--- config.mk ---
export PLATFORM = ihp-sg13g2
export DESIGN_NAME = calu_multiword_addsub_ctrl
export DESIGN_NICKNAME = d
export VERILOG_FILES = /design/src/rtl/calu_multiword_addsub_ctrl.sv
export SDC_FILE = /design/constraint.sdc
export NUM_CORES = 1
export LEC_CHECK = 0
export CAP_MARGIN = 10
export CORE_ASPECT_RATIO = 0.7
export CORE_MARGIN = 25
export CORE_UTILIZATION = 55
export CTS_CLUSTER_SIZE = 6
export DETAILED_ROUTE_END_ITERATION = 8
export DONT_BUFFER_PORTS = 1
export PLACE_DENSITY = 0.8
export SYNTH_ARGS = -nofsm -noshare
export SYNTH_HDL_FRONTEND = slang
export SYNTH_SLANG_ARGS = --single-unit
--- constraint.sdc ---
create_clock -name clk -period 2 [get_ports clk]
set_input_delay 0.5 -clock clk [delete_from_list [all_inputs] [get_ports clk]]
set_output_delay 0.5 -clock clk [all_outputs]
set_load 0.02 [all_outputs]
--- src/rtl/calu_multiword_addsub_ctrl.sv ---
// Multi-precision add/sub sequencer around a single-word adder: feeds one word per cycle,
// LS word first, chains the carry, and returns the assembled result with Z/N/C/V flags.
module calu_multiword_addsub_ctrl #(
   parameter int unsigned WORD_W    = 16,
   parameter int unsigned MAX_WORDS = 4,
   parameter int unsigned LEN_W     = $clog2(MAX_WORDS)
) (
   input  logic                        clk,
   input  logic                        rst_n,
   input  logic                        req_valid,
   output logic                        req_ready,
   input  logic                        req_sub,
   input  logic [LEN_W-1:0]            req_len,
   input  logic [WORD_W*MAX_WORDS-1:0] req_a,
   input  logic [WORD_W*MAX_WORDS-1:0] req_b,
   output logic [WORD_W-1:0]           add_A,
   output logic [WORD_W-1:0]           add_B,
   output logic                        add_Sub,
   output logic                        add_Cin,
   input  logic [WORD_W-1:0]           add_Result,
   input  logic                        add_Cout,
   input  logic                        add_Overflow,
   output logic                        rsp_valid,
   input  logic                        rsp_ready,
   output logic [WORD_W*MAX_WORDS-1:0] rsp_result,
   output logic                        rsp_c,
   output logic                        rsp_v,
   output logic                        rsp_z,
   output logic                        rsp_n
);

   localparam int unsigned TotW = WORD_W * MAX_WORDS;

   typedef enum logic [1:0] {StIdle, StRun, StDone} state_e;

   state_e              state_q;
   logic [TotW-1:0]     a_q, b_q, result_q;
   logic                sub_q;
   logic [LEN_W-1:0]    len_q, idx_q;
   logic [WORD_W-1:0]   add_a_q, add_b_q;
   logic                add_cin_q;
   logic                rsp_c_q, rsp_v_q, rsp_z_q, rsp_n_q;

   logic [LEN_W-1:0]    idx_nxt;
   logic [WORD_W-1:0]   a_nxt, b_nxt;
   logic [TotW-1:0]     result_upd;
   logic                last;

   assign idx_nxt = idx_q + LEN_W'(1);
   assign a_nxt   = a_q[idx_nxt*WORD_W +: WORD_W];
   assign b_nxt   = sub_q ? ~b_q[idx_nxt*WORD_W +: WORD_W] : b_q[idx_nxt*WORD_W +: WORD_W];
   assign last    = (idx_q == len_q);

   always_comb begin
      result_upd = result_q;
      result_upd[idx_q*WORD_W +: WORD_W] = add_Result;
   end

   // Adder inputs are registered so the adder sees glitch-free operands and carry-in.
   always_ff @(posedge clk or negedge rst_n) begin
      if (!rst_n) begin
         state_q   <= StIdle;
         a_q       <= '0;
         b_q       <= '0;
         result_q  <= '0;
         sub_q     <= 1'b0;
         len_q     <= '0;
         idx_q     <= '0;
         add_a_q   <= '0;
         add_b_q   <= '0;
         add_cin_q <= 1'b0;
         rsp_c_q   <= 1'b0;
         rsp_v_q   <= 1'b0;
         rsp_z_q   <= 1'b0;
         rsp_n_q   <= 1'b0;
      end else begin
         unique case (state_q)
            StIdle: begin
               if (req_valid) begin
                  a_q       <= req_a;
                  b_q       <= req_b;
                  sub_q     <= req_sub;
                  len_q     <= req_len;
                  idx_q     <= '0;
                  result_q  <= '0;
                  add_a_q   <= req_a[WORD_W-1:0];
                  add_b_q   <= req_sub ? ~req_b[WORD_W-1:0] : req_b[WORD_W-1:0];
                  add_cin_q <= req_sub;
                  rsp_c_q   <= 1'b0;
                  rsp_v_q   <= 1'b0;
                  rsp_z_q   <= 1'b0;
                  rsp_n_q   <= 1'b0;
                  state_q   <= StRun;
               end
            end
            StRun: begin
               result_q <= result_upd;
               if (last) begin
                  add_a_q   <= '0;
                  add_b_q   <= '0;
                  add_cin_q <= 1'b0;
                  rsp_c_q   <= add_Cout;
                  rsp_v_q   <= add_Overflow;
                  rsp_z_q   <= (result_upd == '0);
                  rsp_n_q   <= add_Result[WORD_W-1];
                  state_q   <= StDone;
               end else begin
                  idx_q     <= idx_nxt;
                  add_a_q   <= a_nxt;
                  add_b_q   <= b_nxt;
                  add_cin_q <= add_Cout;
               end
            end
            StDone: begin
               if (rsp_ready) state_q <= StIdle;
            end
            default: state_q <= StIdle;
         endcase
      end
   end

   assign req_ready  = rst_n && (state_q == StIdle);
   assign rsp_valid  = (state_q == StDone);
   assign add_A      = add_a_q;
   assign add_B      = add_b_q;
   assign add_Cin    = add_cin_q;
   assign add_Sub    = 1'b0;
   assign rsp_result = result_q;
   assign rsp_c      = rsp_c_q;
   assign rsp_v      = rsp_v_q;
   assign rsp_z      = rsp_z_q;
   assign rsp_n      = rsp_n_q;

endmodule

==> flow_metrics.tcl, run 1 <==
set metrics [dict create \
    core_area_mm2 0.03511 \
    die_width_um 277.1 \
    drv_slew 0 \
    clockBufferDepth 3 \
    yosysMostFrequentCell "dfrbpq_1" \
    vias 7271 \
    drive_gt1_share_pct 7.068 \
    hpwl_um 33460 \
    nNetsFinal 1102 \
    fp-row-count 41 \
    period_needed_ns 1.582 \
    worstHoldPathType "reg -> reg" \
    critPathLaunchType "register" \
    worst-path-max-fanout 8 \
    setup_viol 0 \
    synth_fp_nets 1047 \
    setup_slack_ns 0.4177 \
    postRouteAntennaNets 0 \
    wl_um 43970 \
    yosys-top-cells-area "dfrbpq_1 58%, mux2_1 12%, mux4_1 6.1%" \
    die-height_um 209.0 \
    crit_type "reg -> reg" \
    yosys_warnings 1 \
    path_clk_slew_ns 0.02 \
    tns_ns 0 \
    clock-sinks 236 \
    p_leak_uw 1.019 \
    grt_max_degree 238 \
    area_delta_synth_final_pct 9.183 \
    final_util_pct 61.75 \
    hold_viol 0 \
    fin_skew_ns 0.009580 \
    rsz0062_at_grt "no" \
    groute.usage.overall_pct 9.655 \
    synth_cells 894 \
    clkLatencyLatePin_ns 0.30 \
    yosysTopAreaCell "dfrbpq_1" \
    synth_cell_type_count 32 \
    gp_congestion 0.5656 \
    worst_ep_arrival_time_ns 1.75 \
    antenna_cells 0 \
    drv_fanout 0 \
    synth_seq_area_share_pct 58.24 \
    io_buffers 0 \
    first_iter_violations 634 \
    grt_pass1_vias 7649 \
    yosysTopAreaCellShare_pct 58.24 \
    synthTopCellsByCount "236 x dfrbpq_1, 133 x mux2_1, 106 x a22oi_1" \
    nWellTaps 0 \
    wl_per_cell_um 46.38 \
    post_cts_resized 0 \
    drcViolationCount 0 \
    ir_drop_v 0.006471 \
    grt_pass1_wl_um 63170 \
    place_ws_ns 0.4174 \
    ys.flop_type "dfrbpq_1" \
    drv_cap 0 \
    postCtsSetupBuffers 0 \
    antenna_found_initial 0 \
    relSlewSlack_pct 84.20 \
    synthesis.area_mm2 0.01986 \
    ctsHoldBuffers 0 \
    critPathRequiredTime_ns 2.17 \
    powerDensity_mw_per_mm2 939.1 \
    worstMarginPinSlew_ns 0.3961 \
    cts_made_buffers 49 \
    root_buffer "buf_8" \
    firstDrtPassIters 5 \
    clock.fmax_mhz 632.0 \
    status "completed" \
    avgSynthCellArea_um2 22.21 \
    die_area_mm2 0.05791 \
    avgViaCountPerCell 7.670 \
    synth_seq_cells 236 \
    grt-ovfl-total 0 \
    num_io_pins 257 \
    fin_crit_sh_pct 79.12 \
    start_util_pct 56.55 \
    cp-end-kind "register" \
    cts_tree "done" \
    htree_levels 3 \
]
-- through the flow --
step / std cells / hold slack, ns / total power, uW / area (um^2)
after floorplan: 894 / 0.2988 / 14440 / 19860
after global placement: 898 / 0.2942 / 15480 / 19640
after detailed placement: 898 / 0.3028 / 15610 / 19640
after CTS: 948 / 0.2983 / 20380 / 21680
after global routing: 948 / 0.2877 / 21140 / 21680
final: 948 / 0.3043 / 20360 / 21680
-- path summary, 6_finish.rpt --
check                      cells after the start      from  slack, ns              to
min                                            2  idx_q[1]       0.30        idx_q[1]
min in group asynchronous                      0     rst_n       0.32        add_B[9]
max                                            8  idx_q[0]       0.42  rsp_result[38]
max in group asynchronous                      0     rst_n       1.48      state_q[0]
max reg2reg                                    8  idx_q[0]       0.42  rsp_result[38]
min reg2reg                                    2  idx_q[1]       0.30        idx_q[1]
-- area by class of cell --
cell class / count / area [um^2]
fill: 1576 / 13430
sequential: 236 / 11560
multi-input combinational: 492 / 6969
clock buffer: 49 / 2027
timing repair buffer: 86 / 653.2
inverter: 83 / 451.8
clock inverter: 1 / 10.89
tie: 1 / 7.258
-- sequential cells by signal (all words and copies together), names as in the netlist --
| register | count |
|---|---|
| rsp_result | 64 |
| add_A | 16 |
| add_B | 16 |
| len_q | 2 |
| rsp_z | 1 |
| b_q | 64 |
| rsp_v | 1 |
| rsp_n | 1 |
| idx_q | 2 |
| add_Cin | 1 |
| a_q | 64 |
| state_q | 2 |
| sub_q | 1 |
| rsp_c | 1 |
-- cell usage in the layout (no fill, tap or decap), types with 3 or more instances in the layout --
master / instances
buf_16: 40
nand2_1: 42
buf_1: 76
nand2b_1: 4
buf_8: 9
nor2b_1: 6
and2_1: 3
dfrbpq_1: 236
nand3_1: 7
inv_1: 83
xor2_1: 32
nor4_1: 17
a21oi_1: 4
o21ai_1: 48
nor3_1: 12
nor2_1: 23
a221oi_1: 3
mux2_1: 133
a22oi_1: 106
a21o_1: 3
buf_2: 8
mux4_1: 32
nand4_1: 5
-- routing by layer --
metal   GRT usage [%]  wire length (um)
Metal2          21.95             21370
Metal3          16.95             21160
Metal4        0.08042              1173
Metal5        0.06512               261
-- power by group --
part,total [uW],switching [uW],internal (uW)
Combinational,4750,2230,2520
Clock,4710,1480,3230
Sequential,10900,1500,9400
Total,20400,5220,15100
-- cell families (layout without fill, tap and decap cells) --
kind of cell | Yosys count | after routing | synth area share [%]
AO/OA/AOI/OAI | 166 | 166 | 8.726
XOR/XNOR | 34 | 34 | 2.486
buffers and inverters | 165 | 219 | 6.644
flip-flops | 236 | 236 | 58.24
multiplexers | 165 | 165 | 18.30
other | 1 | 1 | 0.03656
AND/OR/NAND/NOR | 127 | 127 | 5.575
-- worst max-delay path, stage by stage, from the launching register on --
cell and delay, ns:
dfrbpq_1 0.24, buf_1 0.24, nor2b_2 0.10, buf_1 0.13, o21ai_1 0.22, buf_2 0.20
buf_1 0.16, a22oi_1 0.10, inv_1 0.05
Power figures use the tool's default switching activity.
==> inputs of run 2 (changes only) <==
clock period = 1.5 ns   (was 2 ns; I/O delays follow)
==> run 2 against run 1 <==
  * Total power increased by 35%
  * Worst hold slack got worse by 0.11 ns
  * Critical path depth unchanged
  * Critical path type unchanged
  * Critical endpoint is now rsp_z
  * Largest power group unchanged
  * Highest routed layer unchanged
==> flow_metrics.tcl, run 2 (synthesis gave the netlist of run 1 again) <==
set metrics [dict create \
    io_buffers 0 \
    worst_path_largest_cell_delay_ns 0.23 \
    clkLatencyLatePin_ns 0.30 \
    whs_ns 0.1990 \
    rsz0062_at_grt "yes" \
    r2r_slack_ns 0.08 \
    routed.top_layer "Metal5" \
    grt_max_degree 238 \
    drcViolationCount 0 \
    root_buffer "buf_8" \
    htree_levels 3 \
    layoutNonFillerInstCount 958 \
    status "completed" \
    drive_gt1_share_pct 10.23 \
    start_util_pct 56.55 \
    worstHoldPathType "in -> reg" \
    fin_area_mm2 0.02195 \
    cp.depth 8 \
    postRouteAntennaNets 0 \
    r2r_start "idx_q[1]" \
    period_needed_ns 1.418 \
    critical_path.top_delay_family "simple AND/OR/NAND/NOR gates" \
    relSlewSlack_pct 81.00 \
    clock.fmax_mhz 705.3 \
    fin_skew_ns 0.007500 \
    ctsHoldBuffers 0 \
    die_area_mm2 0.05791 \
    dpl_cell_area_mm2 0.01989 \
    groute.usage.overall_pct 9.829 \
    cp-end-kind "register" \
    vias 7395 \
    critPathSlowestCell "dfrbpq_1" \
    drv_fanout 0 \
    final_common_cell "dfrbpq_1" \
    antenna_found_initial 0 \
    route.layer.metal2.wl_um 21530 \
    first_iter_violations 715 \
    cts_tree "done" \
    path_clk_slew_ns 0.02 \
    path_cells "buf_2 -> buf_1 -> and2_1 -> a21oi_1 -> a221oi_1 -> nor4_2 -> nand4_1 -> o21ai_1" \
    nNetsFinal 1112 \
    cts_made_buffers 49 \
    placed_cells 908 \
    area_delta_synth_final_pct 10.53 \
    worst-path-max-fanout 8 \
    mostFrequentLayoutCells "236 x dfrbpq_1, 133 x mux2_1, 106 x a22oi_1, 83 x inv_1, 58 x buf_1" \
    dr_wl_metal3_um 21580 \
    p_leak_uw 1.010 \
    powerDensity_mw_per_mm2 1253 \
    worst_ep_arrival_time_ns 1.57 \
    fin_crit_sh_pct 94.52 \
    dr_wl_metal4_um 1365 \
    r2r.worst_path.cells 8 \
    setup_viol 0 \
    wl_um 44670 \
    wl_per_cell_um 46.63 \
    cp-endpoint "rsp_z" \
    die_width_um 277.1 \
    ir_drop_v 0.01130 \
    avgViaCountPerCell 7.719 \
    gp_congestion 0.5643 \
    firstDrtPassIters 5 \
    crit_buf_inv 2 \
    antenna_cells 0 \
    cp-startpoint "idx_q[1]" \
    r2r-end "rsp_z" \
    worstMarginPinSlew_ns 0.4765 \
    clockBufferDepth 3 \
    hold_viol 0 \
    grt-ovfl-total 0 \
    crit_type "reg -> reg" \
    fp-row-count 41 \
    tns_ns 0 \
    critPathLaunchType "register" \
    die-height_um 209.0 \
    critPathRequiredTime_ns 1.65 \
    grt_pass1_wl_um 64310 \
    hpwl_um 34210 \
    drv_cap 0 \
    core_area_mm2 0.03511 \
    nWellTaps 0 \
    num_io_pins 257 \
    drv_slew 0 \
    clock-sinks 236 \
    grt_pass1_vias 7797 \
]
## run 2: cell types whose count changed in the layout (fill, tap and decap cells not counted), sizes merged
cell / before / now
buf: 135 / 145
## run 2: area by class of cell
type                       count  area, um^2
timing repair buffer          96       901.8
fill                        1558       13170
clock buffer                  49        2027
sequential                   236       11560
tie                            1       7.258
multi-input combinational    492        6987
clock inverter                 1       10.89
inverter                      83       451.8
## run 2: routing by layer
metal	vias up	global-route usage, %
Metal1	3521	-
Metal5	-	0.05328
Metal3	242	17.38
Metal4	14	0.1974
Metal2	3618	22.09
## run 2: how the worst min path moves through the flow
| stage | startpoint | end | slack (ns) | depth (start not counted) |
|---|---|---|---|---|
| final | add_Result[15] | rsp_n | 0.20 | 2 |
| after global routing | req_b[45] | b_q[45] | 0.16 | 1 |
| after CTS | req_a[21] | a_q[21] | 0.18 | 1 |
| after detailed placement | b_q[62] | b_q[62] | 0.31 | 1 |
| after global placement | b_q[3] | b_q[3] | 0.31 | 1 |
| after floorplan | a_q[32] | a_q[32] | 0.30 | 1 |
## run 2: worst register-to-register path, stage by stage (launching register included)
cell	delay (ns)
dfrbpq_1	0.23
buf_2	0.15
buf_1	0.13
and2_1	0.09
a21oi_1	0.09
a221oi_1	0.14
nor4_2	0.16
nand4_1	0.16
o21ai_1	0.13
## run 2: where the power goes
group          total, uW  internal, uW  switching (uW)
Sequential         14600         12500            2060
Clock               6290          4300            1980
Combinational       6620          3580            3040
## run 2: stage by stage
step | power [uW] | util (%) | setup WS [ns]
floorplan | 19250 | - | 0.2104
global placement | 20920 | 56.64 | 0.1142
detailed placement | 21140 | 56.64 | 0.09730
CTS | 27500 | 62.44 | 0.06276
global route | 28540 | 62.51 | -0.01036
finish | 27500 | 62.51 | 0.08213
## run 2: what timing repair did
| action | in CTS | in global routing |
|---|---|---|
| gates resized for setup | 0 | 5 |
| setup endpoints to repair | 0 | 15 |
| setup buffers | 0 | 0 |
==> inputs of run 3 (changes only) <==
CORE_MARGIN = not set   (was 25)
PLACE_DENSITY = 0.74   (was 0.8)
==> run 3 against run 2 <==
  * Highest routed layer unchanged
  * First-iteration DRC count down 46%
  * Total power down 0.61%
  * Sequential power about the same
  * Sequential share of layout area about the same
  * Utilization about the same
  * Sequential cell count unchanged
  * Final area about the same
  * Critical path type unchanged
  * Routed wire length down 7.4%
  * Register-to-register slack about the same
==> flow_metrics.tcl, run 3 (synthesis gave the netlist of run 1 again) <==
set metrics [dict create \
    status "completed" \
    final_common_cell "dfrbpq_1" \
    dr_wl_metal4_um 1150 \
    die-height_um 194.0 \
    intPower_uw 20410 \
    clock.fmax_mhz 707.1 \
    cp-end-kind "register" \
    r2r.worst_path.cells 7 \
    fin_crit_sh_pct 94.28 \
    clockBufferDepth 3 \
    num_io_pins 257 \
    period_needed_ns 1.414 \
    grt_pass1_vias 7512 \
    nFillCells 1568 \
    setup_viol 0 \
    nWellTaps 0 \
    antenna_found_initial 0 \
    htree_levels 3 \
    r2r_slack_ns 0.09 \
    worst_ep_arrival_time_ns 1.59 \
    groute.usage.overall_pct 10.49 \
    pwr-share-seq_pct 53.1 \
    clkPwrFrac_pct 23.0 \
    crit_type "reg -> reg" \
    vias 7190 \
    grt_pass1_wl_um 60110 \
    ctsHoldBuffers 0 \
    crit_buf_inv 1 \
    grt_max_degree 238 \
    drcViolationCount 0 \
    gp_congestion 0.5403 \
    min_from "add_Overflow" \
    die_area_mm2 0.05084 \
    postRouteAntennaNets 0 \
    cts_tree "done" \
    worstMarginPinSlew_ns 0.5231 \
    hold_viol 0 \
    drive_gt1_share_pct 9.469 \
    antenna_cells 0 \
    final_util_pct 62.54 \
    io_buffers 0 \
    worst_path_largest_cell_delay_ns 0.26 \
    critPathSlowestCell "dfrbpq_1" \
    nNetsFinal 1115 \
    dpl_cell_area_mm2 0.01990 \
    ff_latch_area_mm2 0.01156 \
    drv_cap 0 \
    multi_input_area_mm2 0.006984 \
    route.layer.metal2.wl_um 20130 \
    area_delta_synth_final_pct 10.58 \
    mostFrequentLayoutCells "235 x dfrbpq_1, 133 x mux2_1, 106 x a22oi_1, 83 x inv_1, 68 x buf_1" \
    dr_wl_metal3_um 19990 \
    p_comb_share_pct 23.9 \
    post_cts_resized 0 \
    worstHoldPathType "in -> reg" \
    start_util_pct 56.55 \
    cts_made_buffers 49 \
    avgViaCountPerCell 7.482 \
    fp-row-count 41 \
    p_sw_uw 6925 \
    critical_path.top_delay_family "simple AND/OR/NAND/NOR gates" \
    relSlewSlack_pct 79.14 \
    fin_skew_ns 0.009604 \
    wl_per_cell_um 43.03 \
    power.total_uw 27330 \
    p_leak_uw 1.004 \
    critPathLaunchType "register" \
    hpwl_um 31130 \
    path_cells "buf_1 -> and2_1 -> a22oi_1 -> nand2b_1 -> a221oi_1 -> nand4_1 -> o21ai_1" \
    firstDrtPassIters 4 \
    die_width_um 262.1 \
    worst-path-max-fanout 8 \
    hold-path-endpoint "rsp_v" \
    whs_path_depth 2 \
    postCtsSetupBuffers 0 \
    clock-sinks 236 \
    grt-ovfl-total 0 \
    switching_share_pct 25.34 \
    critPathRequiredTime_ns 1.67 \
    clkLatencyLatePin_ns 0.30 \
    whs_ns 0.1858 \
    core_area_mm2 0.03511 \
    fin_area_mm2 0.02196 \
    ir_drop_v 0.01421 \
    r2r_start "idx_q[0]" \
    root_buffer "buf_8" \
    wl_um 41350 \
    drv_slew 0 \
    first_iter_violations 387 \
    powerDensity_mw_per_mm2 1245 \
    drv_fanout 0 \
    r2r-end "rsp_z" \
    path_clk_slew_ns 0.03 \
]
==> run 3: worst max path at each step <==
stage                    from             end  slack, ns  cells past startpoint
2_1_floorplan  add_Result[10]           rsp_z       0.21                      7
3_3_place_gp       state_q[1]  rsp_result[24]       0.16                      5
3_5_place_dp         idx_q[1]           rsp_z       0.11                      8
4_1_cts              idx_q[0]       add_A[11]       0.08                      7
5_1_grt              idx_q[0]           rsp_z     -0.003                      7
6_report             idx_q[0]           rsp_z       0.09                      7
==> run 3: worst register-to-register path, delay by kind of cell, from the launching register on <==
kind,cells,stage delay (ns)
buffers and inverters,1,0.18
AOI/OAI and AO/OA,3,0.40
DFF,1,0.26
and+or+nand+nor,3,0.45
==> run 3: area by class of cell <==
type	count	share of cell area [%]
flip-flops and latches	236	52.66
multi-input cells	492	31.80
clock buffers	49	9.230
repair buffers	99	4.165
inverters	83	2.058
clock inverters	1	0.04958
tie cells	1	0.03305
==> run 3: power by group through the flow <==
stage	sequential (uW)	combinational, uW	clock [uW]
floorplan	13900	5330	0
detailed placement	14600	6410	0
global placement	14600	6260	0
finish	14500	6520	6290
global route	14800	7050	6580
CTS	14600	6440	6330
==> run 3: stage by stage <==
stage               setup WS, ns    TNS, ns  instances
global placement          0.1615          0        911
CTS                      0.08467          0        961
floorplan                 0.2104          0        894
finish                   0.08584          0        961
detailed placement        0.1125          0        911
global route           -0.002907  -0.002907        961
==> run 3: routing by layer <==
metal   vias to the layer above  GRT usage [%]  share of wire, %
Metal5                        -              0              0.21
Metal4                        8         0.1579               2.8
Metal3                      181          18.42                48
Metal2                     3464          23.98                49
Metal1                     3537              -                 -
